**src/rtl/sevenseg4dcapture.sv**
```systemverilog
// Captures a multiplexed, active-low 4-digit seven-segment display into per-digit registers.
// Inputs are synchronized, debounced by a stability counter, then decoded to hex.
module sevenseg4dcapture #(
  parameter int unsigned SETTLE_CYCLES = 16
) (
  input  logic        clk,
  input  logic        rst_n,
  input  logic [6:0]  segments,
  input  logic [3:0]  anodes,
  output logic [6:0]  digit0_segments,
  output logic [6:0]  digit1_segments,
  output logic [6:0]  digit2_segments,
  output logic [6:0]  digit3_segments,
  output logic [15:0] digit_hex,
  output logic [3:0]  hex_valid,
  output logic        capture_valid,
  output logic [1:0]  capture_idx,
  output logic        frame_done,
  output logic        anode_error
);

  localparam logic [7:0] SettleMax  = 8'(SETTLE_CYCLES);
  localparam logic [7:0] SettleLast = 8'(SETTLE_CYCLES - 1);

  // Bits [10:7] hold anodes, [6:0] hold segments (both still active-low).
  logic [10:0] s1_q, s2_q, p_q;
  logic [7:0]  cnt_q, cnt_d;
  logic        stable, capture;

  logic [3:0][6:0] digit_q, digit_d;
  logic [3:0][3:0] nib_q, nib_d;
  logic [3:0]      hv_q, hv_d;
  logic [3:0]      seen_q, seen_d, seen_upd;
  logic            cv_q, cv_d;
  logic [1:0]      idx_q, idx_d;
  logic            fd_q, fd_d;
  logic            err_q, err_d;

  logic [1:0] sel_idx;
  logic       sel_one, sel_multi;
  logic [6:0] pattern;
  logic [3:0] dec_nib;
  logic       dec_ok;

  always_ff @(posedge clk) begin
    if (!rst_n) begin
      s1_q  <= '1;
      s2_q  <= '1;
      p_q   <= '1;
      cnt_q <= '0;
    end else begin
      s1_q  <= {anodes, segments};
      s2_q  <= s1_q;
      p_q   <= s2_q;
      cnt_q <= cnt_d;
    end
  end

  assign stable  = (s2_q == p_q);
  assign capture = stable && (cnt_q == SettleLast);

  always_comb begin
    cnt_d = cnt_q;
    if (!stable) begin
      cnt_d = '0;
    end else if (cnt_q != SettleMax) begin
      cnt_d = cnt_q + 8'd1;
    end
  end

  always_comb begin
    sel_idx   = 2'd0;
    sel_one   = 1'b0;
    sel_multi = 1'b0;
    unique case (s2_q[10:7])
      4'b1110: begin sel_one = 1'b1; sel_idx = 2'd0; end
      4'b1101: begin sel_one = 1'b1; sel_idx = 2'd1; end
      4'b1011: begin sel_one = 1'b1; sel_idx = 2'd2; end
      4'b0111: begin sel_one = 1'b1; sel_idx = 2'd3; end
      4'b1111: begin sel_one = 1'b0; end
      default: begin sel_multi = 1'b1; end
    endcase
  end

  assign pattern = ~s2_q[6:0];

  always_comb begin
    dec_nib = 4'h0;
    dec_ok  = 1'b1;
    case (pattern)
      7'h3F: dec_nib = 4'h0;
      7'h06: dec_nib = 4'h1;
      7'h5B: dec_nib = 4'h2;
      7'h4F: dec_nib = 4'h3;
      7'h66: dec_nib = 4'h4;
      7'h6D: dec_nib = 4'h5;
      7'h7D: dec_nib = 4'h6;
      7'h07: dec_nib = 4'h7;
      7'h7F: dec_nib = 4'h8;
      7'h6F: dec_nib = 4'h9;
      7'h77: dec_nib = 4'hA;
      7'h7C: dec_nib = 4'hB;
      7'h39: dec_nib = 4'hC;
      7'h5E: dec_nib = 4'hD;
      7'h79: dec_nib = 4'hE;
      7'h71: dec_nib = 4'hF;
      default: begin
        dec_nib = 4'h0;
        dec_ok  = 1'b0;
      end
    endcase
  end

  assign seen_upd = seen_q | (4'b0001 << sel_idx);

  always_comb begin
    digit_d = digit_q;
    nib_d   = nib_q;
    hv_d    = hv_q;
    seen_d  = seen_q;
    err_d   = err_q;
    idx_d   = idx_q;
    cv_d    = 1'b0;
    fd_d    = 1'b0;
    if (capture) begin
      if (sel_one) begin
        digit_d[sel_idx] = pattern;
        nib_d[sel_idx]   = dec_nib;
        hv_d[sel_idx]    = dec_ok;
        cv_d             = 1'b1;
        idx_d            = sel_idx;
        // Completing the mask ends the frame and starts a new one immediately.
        if (seen_upd == 4'b1111) begin
          fd_d   = 1'b1;
          seen_d = 4'b0000;
        end else begin
          seen_d = seen_upd;
        end
      end else if (sel_multi) begin
        err_d = 1'b1;
      end
    end
  end

  always_ff @(posedge clk) begin
    if (!rst_n) begin
      digit_q <= '0;
      nib_q   <= '0;
      hv_q    <= '0;
      seen_q  <= '0;
      cv_q    <= 1'b0;
      idx_q   <= 2'd0;
      fd_q    <= 1'b0;
      err_q   <= 1'b0;
    end else begin
      digit_q <= digit_d;
      nib_q   <= nib_d;
      hv_q    <= hv_d;
      seen_q  <= seen_d;
      cv_q    <= cv_d;
      idx_q   <= idx_d;
      fd_q    <= fd_d;
      err_q   <= err_d;
    end
  end

  assign digit0_segments = digit_q[0];
  assign digit1_segments = digit_q[1];
  assign digit2_segments = digit_q[2];
  assign digit3_segments = digit_q[3];
  assign digit_hex       = nib_q;
  assign hex_valid       = hv_q;
  assign capture_valid   = cv_q;
  assign capture_idx     = idx_q;
  assign frame_done      = fd_q;
  assign anode_error     = err_q;

endmodule

```
**config.mk**
```make
export PLATFORM = ihp-sg13g2
export DESIGN_NAME = sevenseg4dcapture
export DESIGN_NICKNAME = d
export VERILOG_FILES = /design/src/rtl/sevenseg4dcapture.sv
export SDC_FILE = /design/constraint.sdc
export NUM_CORES = 1
export LEC_CHECK = 0
export ABC_AREA = 1
export BUFFER_PORTS_ARGS = -buffer_cell sg13g2_buf_1
export CAP_MARGIN = 20
export CORE_MARGIN = 25
export CORE_UTILIZATION = 33
export CTS_CLUSTER_DIAMETER = 30
export DETAILED_ROUTE_END_ITERATION = 10
export GPL_TIMING_DRIVEN = 0
export PLACE_DENSITY = 0.53
export RECOVER_POWER = 25
export SYNTH_ARGS = -nofsm -noshare
export SYNTH_HDL_FRONTEND = slang
export SYNTH_SLANG_ARGS = --single-unit
```
**constraint.sdc**
```tcl
create_clock -name clk -period 2.6 [get_ports clk]
set_input_delay 0.52 -clock clk [delete_from_list [all_inputs] [get_ports clk]]
set_output_delay 0.52 -clock clk [all_outputs]
set_load 0.01 [all_outputs]
```
; Word level (Yosys, flattened, before mapping)
; Index checks and enable logic that the tools add are counted.
[op_classes]
addsub = 1
order_cmp = 2
n_eq_ne = 25
n_shift = 1
n_mux = 16
bitwise_logic = 4
n_reduce_logical = 10
[ops]
columns = op, count
row1 = $eq 7x7->1 const B, 12
row2 = $pmux 4 s15, 1
row3 = $bwmux 28, 1
row4 = $eq 4x4->1 const B, 5
row5 = $bwmux 16, 1
row6 = $reduce_or 16->1, 1
row7 = $demux 7 s2, 1
row8 = $eq 7x3->1 const B, 2
row9 = $eq 7x6->1 const B, 2
row10 = $eq 11x11->1, 1
row11 = $add 8x1->8 const B, 1
row12 = $demux 4 s2, 1
row13 = $eq 8x4->1 const B, 1
row14 = $mux 4, 2
row15 = $ne 8x5->1 const B, 1
row16 = $mux 7, 1
row17 = $not 7->7, 1
row18 = $pmux 2 s3, 1
row19 = $reduce_and 2->1, 3
row20 = $reduce_and 3->1, 2
row21 = $mux 1, 5
row22 = $reduce_or 5->1, 1
row23 = $bwmux 4, 1
row24 = $eq 4x3->1 const B, 1
row25 = other kinds (8), 10
[totals]
register_bits = 98
in_bits = 13
out_inout_bits = 53

; Logic depth before layout (Yosys ltp)
; Gate-level depths: netlist of run 1.
[depth]
depth_word = 7
depth_mapped = 12
depth_no_buf = 12

; Least setup slack after synthesis of run 1
; OpenSTA, ideal clock, no wires.
[synth_timing]
path_kind = flip-flop to flip-flop
start = register s2_q[2]
end = register digit_q, in the netlist digit0_segments[6]
setup_time_ns = 0.121
arrival_time_ns = 1.162
t_required_ns = 2.479
setup_slack_ns = 1.317
stages_incl_launch_ff = 12
n_path_buf = 2
cell_sequence = dfrbpq_1 buf_4 xnor2_1 nand2_1 nor2_1 nand2_1 nor3_2 nand2_2 nor2b_2 buf_4 nor2_1 nor2_1
[synth_via]
elab_chain_cells = 3
[synth_lines]
columns = element, line_no
row1 = start: declaration, 26  ; logic [10:0] s1_q, s2_q, p_q;
row2 = start signal: assignment, 53  ; s2_q <= s1_q;
row3 = $eq 11x11->1, 59  ; assign stable = (s2_q == p_q);
row4 = $logic_and 1x1->1, 60  ; assign capture = stable && (cnt_q == SettleLast);
row5 = $reduce_and 2->1 (no source line), n/a
row6 = end signal: assignment, 156  ; digit_q <= digit_d;
row7 = end: declaration, 30  ; logic [3:0][6:0] digit_q, digit_d;
; No other way between the ends.
; A chain may end at the register's enable or synchronous reset.

; Worst setup path after layout of run 1
[layout_timing]
start = register s2_q[4]
end = register nib_q, in the netlist digit_hex[3]
[layout_via]
elab_chain_cells = 4
elab_cells_between_ends = 21
cone_classes = eq/ne: 16 / mux: 2 / bitwise: 1 / reduce/logical: 2
[layout_lines]
columns = element, line_no
row1 = $not 7->7, 85  ; assign pattern = ~s2_q[6:0];
row2 = "$eq 7x7->1, or another cell as far along", 90  ; case (pattern)
row3 = $pmux 4 s15, 90
row4 = $bwmux 16, 128  ; nib_d[sel_idx] = dec_nib;
row5 = end signal: assignment, 157  ; nib_q <= nib_d;
row6 = end: declaration, 31  ; logic [3:0][3:0] nib_q, nib_d;
; Parallel ways exist; a longest one is shown, timed or not.

==> results of run 1 <==
[sequential cells by signal (all words and copies together), names as in the netlist]
register,cells
s1_q,11
frame_done,1
digit2_segments,7
seen_q,4
hex_valid,4
cnt_q,8
anode_error,1
s2_q,11
digit1_segments,7
capture_valid,1
digit_hex,16
capture_idx,2
p_q,11
digit0_segments,7
digit3_segments,7
[critical path, cell delays in order (launching register included)]
cell	delay, ns
dfrbpq_1	0.19
buf_8	0.08
buf_1	0.17
xnor2_1	0.13
nand2_1	0.06
nor2_1	0.07
nand2_1	0.11
nor3_2	0.27
nand2_2	0.20
nor2b_2	0.13
buf_4	0.13
buf_1	0.16
nor2_1	0.06
nor2_1	0.07
[cell families after synthesis]
kind of cell | count (synthesis) | share of synthesized area (%)
compound gates | 15 | 1.66
xor+xnor | 12 | 2.13
buf+inv | 62 | 5.54
flops | 98 | 58.6
other cells | 1 | 0.0886
simple gates | 327 | 32.0
[routing by layer]
layer	routed length (um)	up-vias
Metal2	8670	1578
Metal4	367	0
Metal1	-	2014
Metal5	0	-
Metal3	7070	68
[report_power, final]
group	switching, mW	total [mW]	internal [mW]
Combinational	0.0710	0.104	0.0331
Clock	0.469	1.41	0.938
Sequential	0.00765	2.02	2.01
[final timing paths]
path / end / depth (start not counted) / start
setup / recovery: digit_hex[3] / 13 / s2_q[4]
hold / removal: s2_q[1] / 1 / s1_q[1]
setup reg to reg: digit_hex[3] / 13 / s2_q[4]
hold reg to reg: s2_q[1] / 1 / s1_q[1]
[synthesized netlist by cell type, drive strengths merged]
master	count	share of area [%]
nor2	132	12
dfrbpq	98	59
nand2	94	8.5
nor3	38	4.4
inv	37	2.5
nand2b	26	2.9
buf	25	3.1
nand4	18	2.4
nand3	10	1.1
a21oi	9	1.0
nor2b	9	1.0
o21ai	6	0.66
xnor2	6	1.1
xor2	6	1.1
tiehi	1	0.089
[final cells by class]
class,instances,area [um2],area share [%]
tie,98,711,6.86
clock buffer,17,749,7.23
timing repair buffer,88,639,6.16
multi-input combinational,354,2930,28.3
clock inverter,14,76.2,0.735
sequential,98,4800,46.3
buffer,25,252,2.43
inverter,37,201,1.94
==> results by group, run 1 <==
Clock network
  – Clock latency on the worst-skew pair: between 0.3 and 0.4 ns
  – Hold_buf cts: 0
  – Root Buffer: buf_8
  – Post-CTS sizing: 0
  – CTS tree: built
  – TritonCTS buffer count: 17
  – CTS max path bufs: 2
  – Post-CTS Setup Bufs: 0
  – Clk slew on worst S/H paths: 0.03 ns
  – H-tree Lvls: 4
  – CTS Sinks: 98

Worst setup path
  – Crit path kind: reg -> reg
  – Crit-path max FO: 8
  – WP data arrival: 2.16 ns
  – Critical Path End Type: flip-flop
  – Critical Path RT: between 2 and 3 ns
  – R2r setup slk: 0.61 ns
  – CP Launch Type: flip-flop

Route
  – DR vias/cell: 5.01
  – Drt initial violations: about 100
  – Via count: roughly 3.7k
  – DRC viols: 0
  – Wire per inst: 22.0 um
  – Drt pass-1 iters: 4
  – Antenna-violating nets left: 0
  – WL final: 16.1 mm

Floorplanning
  – Tap cells: 0
  – Die ar.: 43,100 um2
  – I/O pins: 66
  – Core footprint: between 20,000 and 25,000 um2
  – Initial core utilization: 33.7%
  – Die span in x: 208 um
  – Die height: 208 um
  – # rows: between 40 and 50

Power
  – PwrDens: 341 nW/um2
  – Leak: 905 nW
  – Design Power: about 3.5 mW
  – Max VDD drop: roughly 2000 uV

Place
  – Placed Instances: 700
  – Pre-CTS setup slack: roughly 0.59 ns
  – Placed instance area: 9540 um2
  – DP HPWL: 12.8 mm
  – PortBufs: 64
  – Routability cong.: 0.511

Cells and area
  – Most frequent cells in the layout: nor2_1 (131), buf_1 (104), dfrbpq_1 (98), tiehi (98), nand2_1 (91)
  – # diodes: 0
  – Final Cell Area: a little over 10,000 um2
  – Most common cell after layout, fill and taps aside: nor2_1
  – Layout cell share with drive strength beyond 1: 4.51%
  – Fillers: 1,575
  – Final Util: 42.6%
  – Layout area overhead: 26.5%
  – Finished Layout Cells: 731
  – Final nets: 732

Outcome
  – Outcome: complete, but fails checks
  – Failing checks: max-fanout violations

Yosys
  – Post-Syn Area: 8190 um2
  – Yosys warns: 1
  – Avg Inst Size Synth: ~16 um2
  – Cell count after synthesis: 515
  – Synth unique cells: 22
  – Register area share after synthesis: 58.6%
  – Yosys reg bits: 98

Global routing
  – Vias in the first global route: between 3k and 4k
  – Largest net degree at the start of global routing: 17
  – Metal3 usage in global routing: 8.37%
  – Metal4 global-route usage: 0%
  – Global-route wire length before repair: 25.1 mm
  – All-Layer GR Usage: 5.25%
  – Metal2 GRT Util: 13.1%
  – Remaining Overflow, GRT: 0
  – Initial antenna violation count: 0
  – Most Crowded Layer GR: Metal2

STA
  – Clock skew: 0.0175 ns
  – Final WS setup: roughly 0.61 ns
  – Hold Worst Slack: 0.263 ns
  – Final number of hold-violating endpoints: 0
  – Setup TNS: 0 ns
  – Worst slew margin: 82.8%
  – Max-fanout violation count: 1
  – RSZ-0062 raised after global routing: no
  – Fin. max-slew vios: 0
  – Min Tclk post-route: 1.99 ns
  – Final setup vio count: 0
  – Worst-margin pin slew: 0.430 ns
  – Fin crit share: 76.6%
  – Highest clock rate: roughly 500 MHz

Run
  – # Max-Cap Violations: 0

Hold path
  – HP Class: reg -> reg
No activity file was read; power rests on OpenSTA's default activity.
==> run 2, diff against run 1 <==
- ABC_AREA: 1 -> 0
- PLACE_DENSITY: 0.53 -> 0.54
- clock period: 2.6 -> 1.7 ns (I/O delays scaled with it)
==> run 2 against run 1 <==
The run still ends with max-fanout violations unresolved. Synthesized cell count fell by 11%. Sequential power rose by 53%. Die area rose by 0.22%. Sequential share of layout area fell by 1.6 points. Clock power rose by 52%. Critical path depth rose by 2. Worst hold slack got worse by 0.067 ns. Combinational power rose by 80%. Clock-buffer cell count did not move. Via count rose by 3.1%. First-iteration DRC count rose by 71%. Critical path type unchanged. Critical endpoint is now digit_hex[7]. Largest cell class unchanged. Largest power group unchanged.
==> results by group, run 2 <==
Outcome
  – Outcome: complete, but fails checks
  – Failing checks: max-fanout violations

Yosys
  – Top-area cell type share of the netlist area: roughly three fifths
  – Register area share after synthesis: 58.4%
  – Synth area leaders: dfrbpq_1 (58%), nor2_1 (5.0%), and2_1 (3.8%)
  – Top_reg_cell synth: dfrbpq_1
  – Yosys warns: 1
  – Count leader, synth: dfrbpq_1
  – Synth cell count leaders: dfrbpq_1 (98), nor2_1 (57), and2_1 (34), nor3_1 (34), nand2b_1 (25)
  – Cell count after synthesis: 457
  – Avg Inst Size Synth: 18.0 um2
  – Synth unique cells: 34
  – Yosys reg bits: 98
  – Post-synth top area cell: dfrbpq_1
  – Post-Syn Area: 8220 um2

STA
  – Clock skew: 0.0105 ns
  – Highest clock rate: 611 MHz
  – Final WS setup: around 0.063 ns
  – Fin. max-slew vios: 0
  – Worst slew margin: roughly 83%
  – Max-fanout violation count: 1
  – Final number of hold-violating endpoints: 0
  – RSZ-0062 raised after global routing: yes
  – Fin crit share: 96.3%
  – Min Tclk post-route: 1.64 ns
  – Worst-margin pin slew: 0.426 ns
  – Final setup vio count: 0

Route
  – Via count: 3,775
  – DR vias/cell: ~5.4
  – Metal4 routed WL: roughly 570 um
  – DRC viols: 0
  – Drt pass-1 iters: 4
  – WL final: 17.2 mm
  – Antenna-violating nets left: 0
  – Drt initial violations: 174
  – Metal3 WL post-DR: 7.96 mm
  – Highest metal used: Metal5
  – Wl on Metal2: 8.68 mm
  – Wire per inst: 24.5 um

Global routing
  – Global-route wire length before repair: between 20 and 30 mm
  – Largest net degree at the start of global routing: 17
  – Vias in the first global route: a little under 4k
  – Initial antenna violation count: 0
  – All-Layer GR Usage: around 5.5%
  – Remaining Overflow, GRT: 0

Floorplanning
  – I/O pins: 66
  – Die height: 208 um
  – # rows: 41
  – Initial core utilization: 33.8%
  – Tap cells: 0
  – Die span in x: 208 um
  – Core footprint: 24,300 um2
  – Die ar.: roughly 43,000 um2

Worst setup path
  – Cell family with the largest share of critical-path delay: buffers and inverters
  – CP max-delay cell: dfrbpq_2
  – Worst Path Buf+Inv: 10
  – Critical Path RT: 1.87 ns
  – Critical Path End Type: flip-flop
  – Largest stage delay on the critical path: about 0.2 ns
  – Crit-path most repeated cell: buf_1
  – Crit path kind: reg -> reg
  – CP Launch Type: flip-flop
  – CP Cell Sequence: buf_8 -> buf_4 -> and3_2 -> and2_2 -> nand4_1 -> buf_1 -> buf_1 -> buf_1 -> buf_1 -> buf_1 -> buf_1 -> buf_1 -> buf_1 -> o21ai_1 -> a21oi_1
  – Crit-path max FO: 8
  – WP data arrival: about 1.8 ns

Power
  – Int Pwr: roughly 4.6 mW
  – Sequential share of power: 57.1%
  – Sw Share: 15.3%
  – Leak: ~900 nW
  – Comb power frac: 3.4%
  – Design Power: 5.41 mW
  – Clock share of power: 39.5%
  – Max VDD drop: around 16,000 uV
  – Sw Pwr: 0.829 mW
  – PwrDens: just over 500 nW/um2

Cells and area
  – Most common cell after layout, fill and taps aside: buf_1
  – Most frequent cells in the layout: buf_1 (124), tiehi (98), dfrbpq_1 (93)
  – Final Cell Area: approximately 11,000 um2
  – Layout area overhead: 30.9%
  – Number of flip-flops in the largest register: 16
  – Final Util: roughly 44%
  – # diodes: 0
  – Final nets: 703
  – Fillers: 1,496
  – Layout cell share with drive strength beyond 1: 8.40%

Run
  – # Max-Cap Violations: 0

Place
  – DP HPWL: about 14 mm
  – Placed instance area: 9580 um2
  – Routability cong.: 0.532
  – PortBufs: 64
  – Pre-CTS setup slack: -0.461 ns

Clock network
  – H-tree Lvls: 4
  – Clk slew on worst S/H paths: 0.03 ns
  – TritonCTS buffer count: 17
  – Clock latency on the worst-skew pair: 0.30 ns
  – CTS tree: built
  – Hold_buf cts: 0
  – CTS Sinks: slightly below 100
  – CTS max path bufs: 2
  – Root Buffer: buf_8

Hold path
  – HP Class: in -> reg
## run 2: cell count changes in the layout (fill, tap and decap cells not counted), sizes merged, moves of 11 or more
cell,change
a21oi,+11
and2,+35
buf,+33
inv,-15
nand2,-72
nor2,-74
o21ai,+13
## run 2: routing by layer
layer | vias to the layer above | GRT usage (%)
Metal5 | - | 0
Metal4 | 2 | 0.0103
Metal3 | 102 | 9.20
Metal2 | 1676 | 13.4
Metal1 | 1995 | -
## run 2: cell families after synthesis
group                     share of synthesized area (%)
and+or+nand+nor                                    25.7
DFF                                                58.4
buffers and inverters                              4.90
AOI/OAI and AO/OA                                  5.61
xor gates and xnor gates                           3.53
muxes                                              1.77
other                                            0.0883
## run 2: what timing repair did
item	4_1_cts	5_1_grt
endpoints found under the setup margin	60	45
pin swaps	6	12
setup buffers	15	12
resized for setup	16	16
## run 2: power groups by stage
stage / Clock (mW) / Sequential (mW) / Combinational [mW]
after floorplan: 0 / 3.11 / 0.117
final: 2.14 / 3.09 / 0.187
after global routing: 2.28 / 3.09 / 0.211
after CTS: 2.19 / 3.09 / 0.169
after detailed placement: 0 / 3.11 / 0.164
after global placement: 0 / 3.11 / 0.153
## run 2: layout make-up
cell class,count,area [um2],share of cell area (%)
repair buffers,118,991,9.21
tie cells,98,711,6.61
clock buffers,17,749,6.97
multi-input cells,307,3040,28.2
plain buffers,28,263,2.45
inverters,22,122,1.13
flip-flops and latches,98,4810,44.7
clock inverters,14,76.2,0.708
## run 2: worst paths after layout
path,start,to,cells after the start,slack [ns]
worst max-delay path,s2_q[9],digit_hex[7],15,0.06
worst min-delay path,anodes[1],s1_q[8],2,0.20
worst max register to register,s2_q[9],digit_hex[7],15,0.06
worst min register to register,s1_q[4],s2_q[4],1,0.27
## run 2: through the flow
step | hold slack (ns) | cells | TNS, ns
after floorplan | 0.253 | 554 | 0
after global placement | 0.256 | 618 | 0
after detailed placement | 0.258 | 645 | -13.15
after CTS | 0.175 | 691 | 0
after global routing | 0.179 | 702 | -0.169
final | 0.196 | 702 | 0
==> run 3, diff against run 2 <==
- CORE_UTILIZATION: 33 -> 26
- PLACE_DENSITY: 0.54 -> 0.45
==> run 3 against run 2 <==
The flow still finishes with violations (max-fanout violations). Sequential share of layout area decreased by 0.34 points. Power grew 0.29%. Register-to-register slack hardly changed. First-iteration DRC count fell by 37%. Fmax is 0.77% higher. Cell area up 0.73%. Clock-buffer cell count stayed put. Flip-flop and latch count is the same. Core utilization down 9.0 points. Clock power about the same. Critical path type unchanged. Critical endpoint is now digit_hex[10]. Highest routed layer is now Metal4.
==> results by group, run 3 (same netlist as run 2, synthesis figures left out) <==
STA
  – Highest clock rate: 616 MHz
  – Final number of hold-violating endpoints: 0
  – Clock skew: about 0.0041 ns
  – Final setup vio count: 0
  – Min Tclk post-route: 1.62 ns
  – RSZ-0062 raised after global routing: yes
  – Worst slew margin: 82.1%
  – Fin. max-slew vios: 0
  – Worst-margin pin slew: 0.449 ns
  – Fin crit share: 95.6%
  – Hold Worst Slack: between 0.15 and 0.2 ns
  – Max-fanout violation count: 1

Route
  – Via count: ~3.6k
  – WL final: between 15 and 20 mm
  – Antenna-violating nets left: 0
  – DRC viols: 0
  – Drt initial violations: 110
  – Wire per inst: ~26 um
  – DR vias/cell: 5.21
  – Drt pass-1 iters: 4

Clock network
  – Clk slew on worst S/H paths: approximately 0.03 ns
  – Root Buffer: buf_8
  – TritonCTS buffer count: 17
  – Clock latency on the worst-skew pair: around 0.30 ns
  – CTS tree: built
  – CTS max path bufs: 2
  – CTS Sinks: 98
  – H-tree Lvls: 4

Power
  – PwrDens: between 500 and 600 nW/um2
  – Design Power: 5.43 mW
  – Max VDD drop: 9660 uV
  – Leak: 1300 nW

Cells and area
  – Final Cell Area: 10,800 um2
  – Multi-input logic area: 3040 um2
  – Sequential cell area: 4810 um2
  – Fillers: 2,019
  – # diodes: 0
  – Most common cell after layout, fill and taps aside: buf_1
  – Layout cell share with drive strength beyond 1: 9.61%
  – Number of flip-flops in the largest register: 16
  – Most frequent cells in the layout: buf_1 (111), tiehi (98), dfrbpq_1 (94)
  – Final nets: between 600 and 700
  – Layout area overhead: 31.9%

Worst setup path
  – R2R Path Start: s2_q[10]
  – Crit-path max FO: 8
  – R2r setup slk: around 0.075 ns
  – Critical Path End Type: flip-flop
  – Critical R2R Capture: digit_hex[10]
  – Critical Path RT: 1.88 ns
  – WP data arrival: 1.80 ns
  – Reg2reg path depth: 12
  – Crit path kind: reg -> reg
  – CP Launch Type: flip-flop

Outcome
  – Failing checks: max-fanout violations
  – Outcome: complete, but fails checks

Hold path
  – Hold Path Stages: 2
  – Min-delay src: segments[4]
  – HP Class: in -> reg
  – Worst hold path endpoint: s1_q[4]

Global routing
  – Largest net degree at the start of global routing: 17
  – Metal2 GRT Util: between 10% and 20%
  – Global-route wire length before repair: 26.9 mm
  – Remaining Overflow, GRT: 0
  – Most Crowded Layer GR: Metal2
  – Initial antenna violation count: 0
  – Metal3 usage in global routing: 7.96%
  – Vias in the first global route: 3,850
  – Metal4 global-route usage: 0%
  – All-Layer GR Usage: under 10%

Floorplanning
  – Die span in x: 228 um
  – I/O pins: 66
  – Core footprint: 30,800 um2
  – Die ar.: approximately 52,000 um2
  – # rows: 46
  – Tap cells: 0
  – Die height: between 200 and 250 um
  – Initial core utilization: 26.7%

Place
  – Placed instance area: between 9000 and 10,000 um2
  – DP HPWL: ~15 mm
  – PortBufs: 64
  – Routability cong.: about 0.5

Run
  – # Max-Cap Violations: 0
-- run 3: cell type report --
class	instances	share of cell area (%)
multi-input cells	307	28.1
flip-flops and latches	98	44.4
tie cells	98	6.56
clock inverters	14	0.703
clock buffers	17	6.92
plain buffers	29	2.65
inverters	22	1.12
repair buffers	112	9.59
-- run 3: repair_timing --
item,4_1_cts,5_1_grt
hold buffers,0,0
gates resized for setup,17,24
setup buffers,9,12
endpoints found under the setup margin,57,51
pin swaps,7,11
-- run 3: how the worst max path moves through the flow --
stage	from	to	slack, ns	depth (start not counted)
after global routing	s2_q[10]	digit_hex[10]	-0.04	12
after global placement	s2_q[9]	digit1_segments[6]	-0.01	8
after floorplan	s2_q[9]	digit1_segments[3]	0.30	8
after CTS	s2_q[10]	digit_hex[2]	0.007	12
final	s2_q[10]	digit_hex[10]	0.08	12
after detailed placement	s2_q[9]	digit1_segments[3]	-0.50	10
-- run 3: layer usage --
| layer | wire, um | up-vias |
|---|---|---|
| Metal5 | 0 | - |
| Metal4 | 314 | 0 |
| Metal3 | 8360 | 48 |
| Metal2 | 9610 | 1601 |
| Metal1 | - | 1984 |
-- run 3: per-stage QoR --
| step | worst slack [ns] | cells | TNS, ns | util [%] |
|---|---|---|---|---|
| 2_1_floorplan | 0.304 | 554 | 0 | - |
| 3_3_place_gp | -0.0131 | 618 | -0.0488 | 30.5 |
| 3_5_place_dp | -0.504 | 645 | -14.64 | 31.1 |
| 4_1_cts | 0.00679 | 685 | 0 | 34.3 |
| 5_1_grt | -0.0409 | 697 | -0.0597 | 35.2 |
| 6_report | 0.0755 | 697 | 0 | 35.2 |
-- run 3: worst max-delay path, stage by stage (launching register included) --
cell	delay, ns
dfrbpq_1	0.18
buf_8	0.08
buf_16	0.07
xnor2_1	0.09
and3_1	0.13
nand4_1	0.13
buf_4	0.12
buf_16	0.08
nor4_2	0.20
buf_2	0.16
buf_8	0.10
o21ai_1	0.07
a21oi_1	0.07
-- run 3: report_power, final --
group / switching, mW / internal, mW
Combinational: 0.117 / 0.0724
Sequential: 0.0116 / 3.08
Clock: 0.714 / 1.43
Total: 0.843 / 4.58
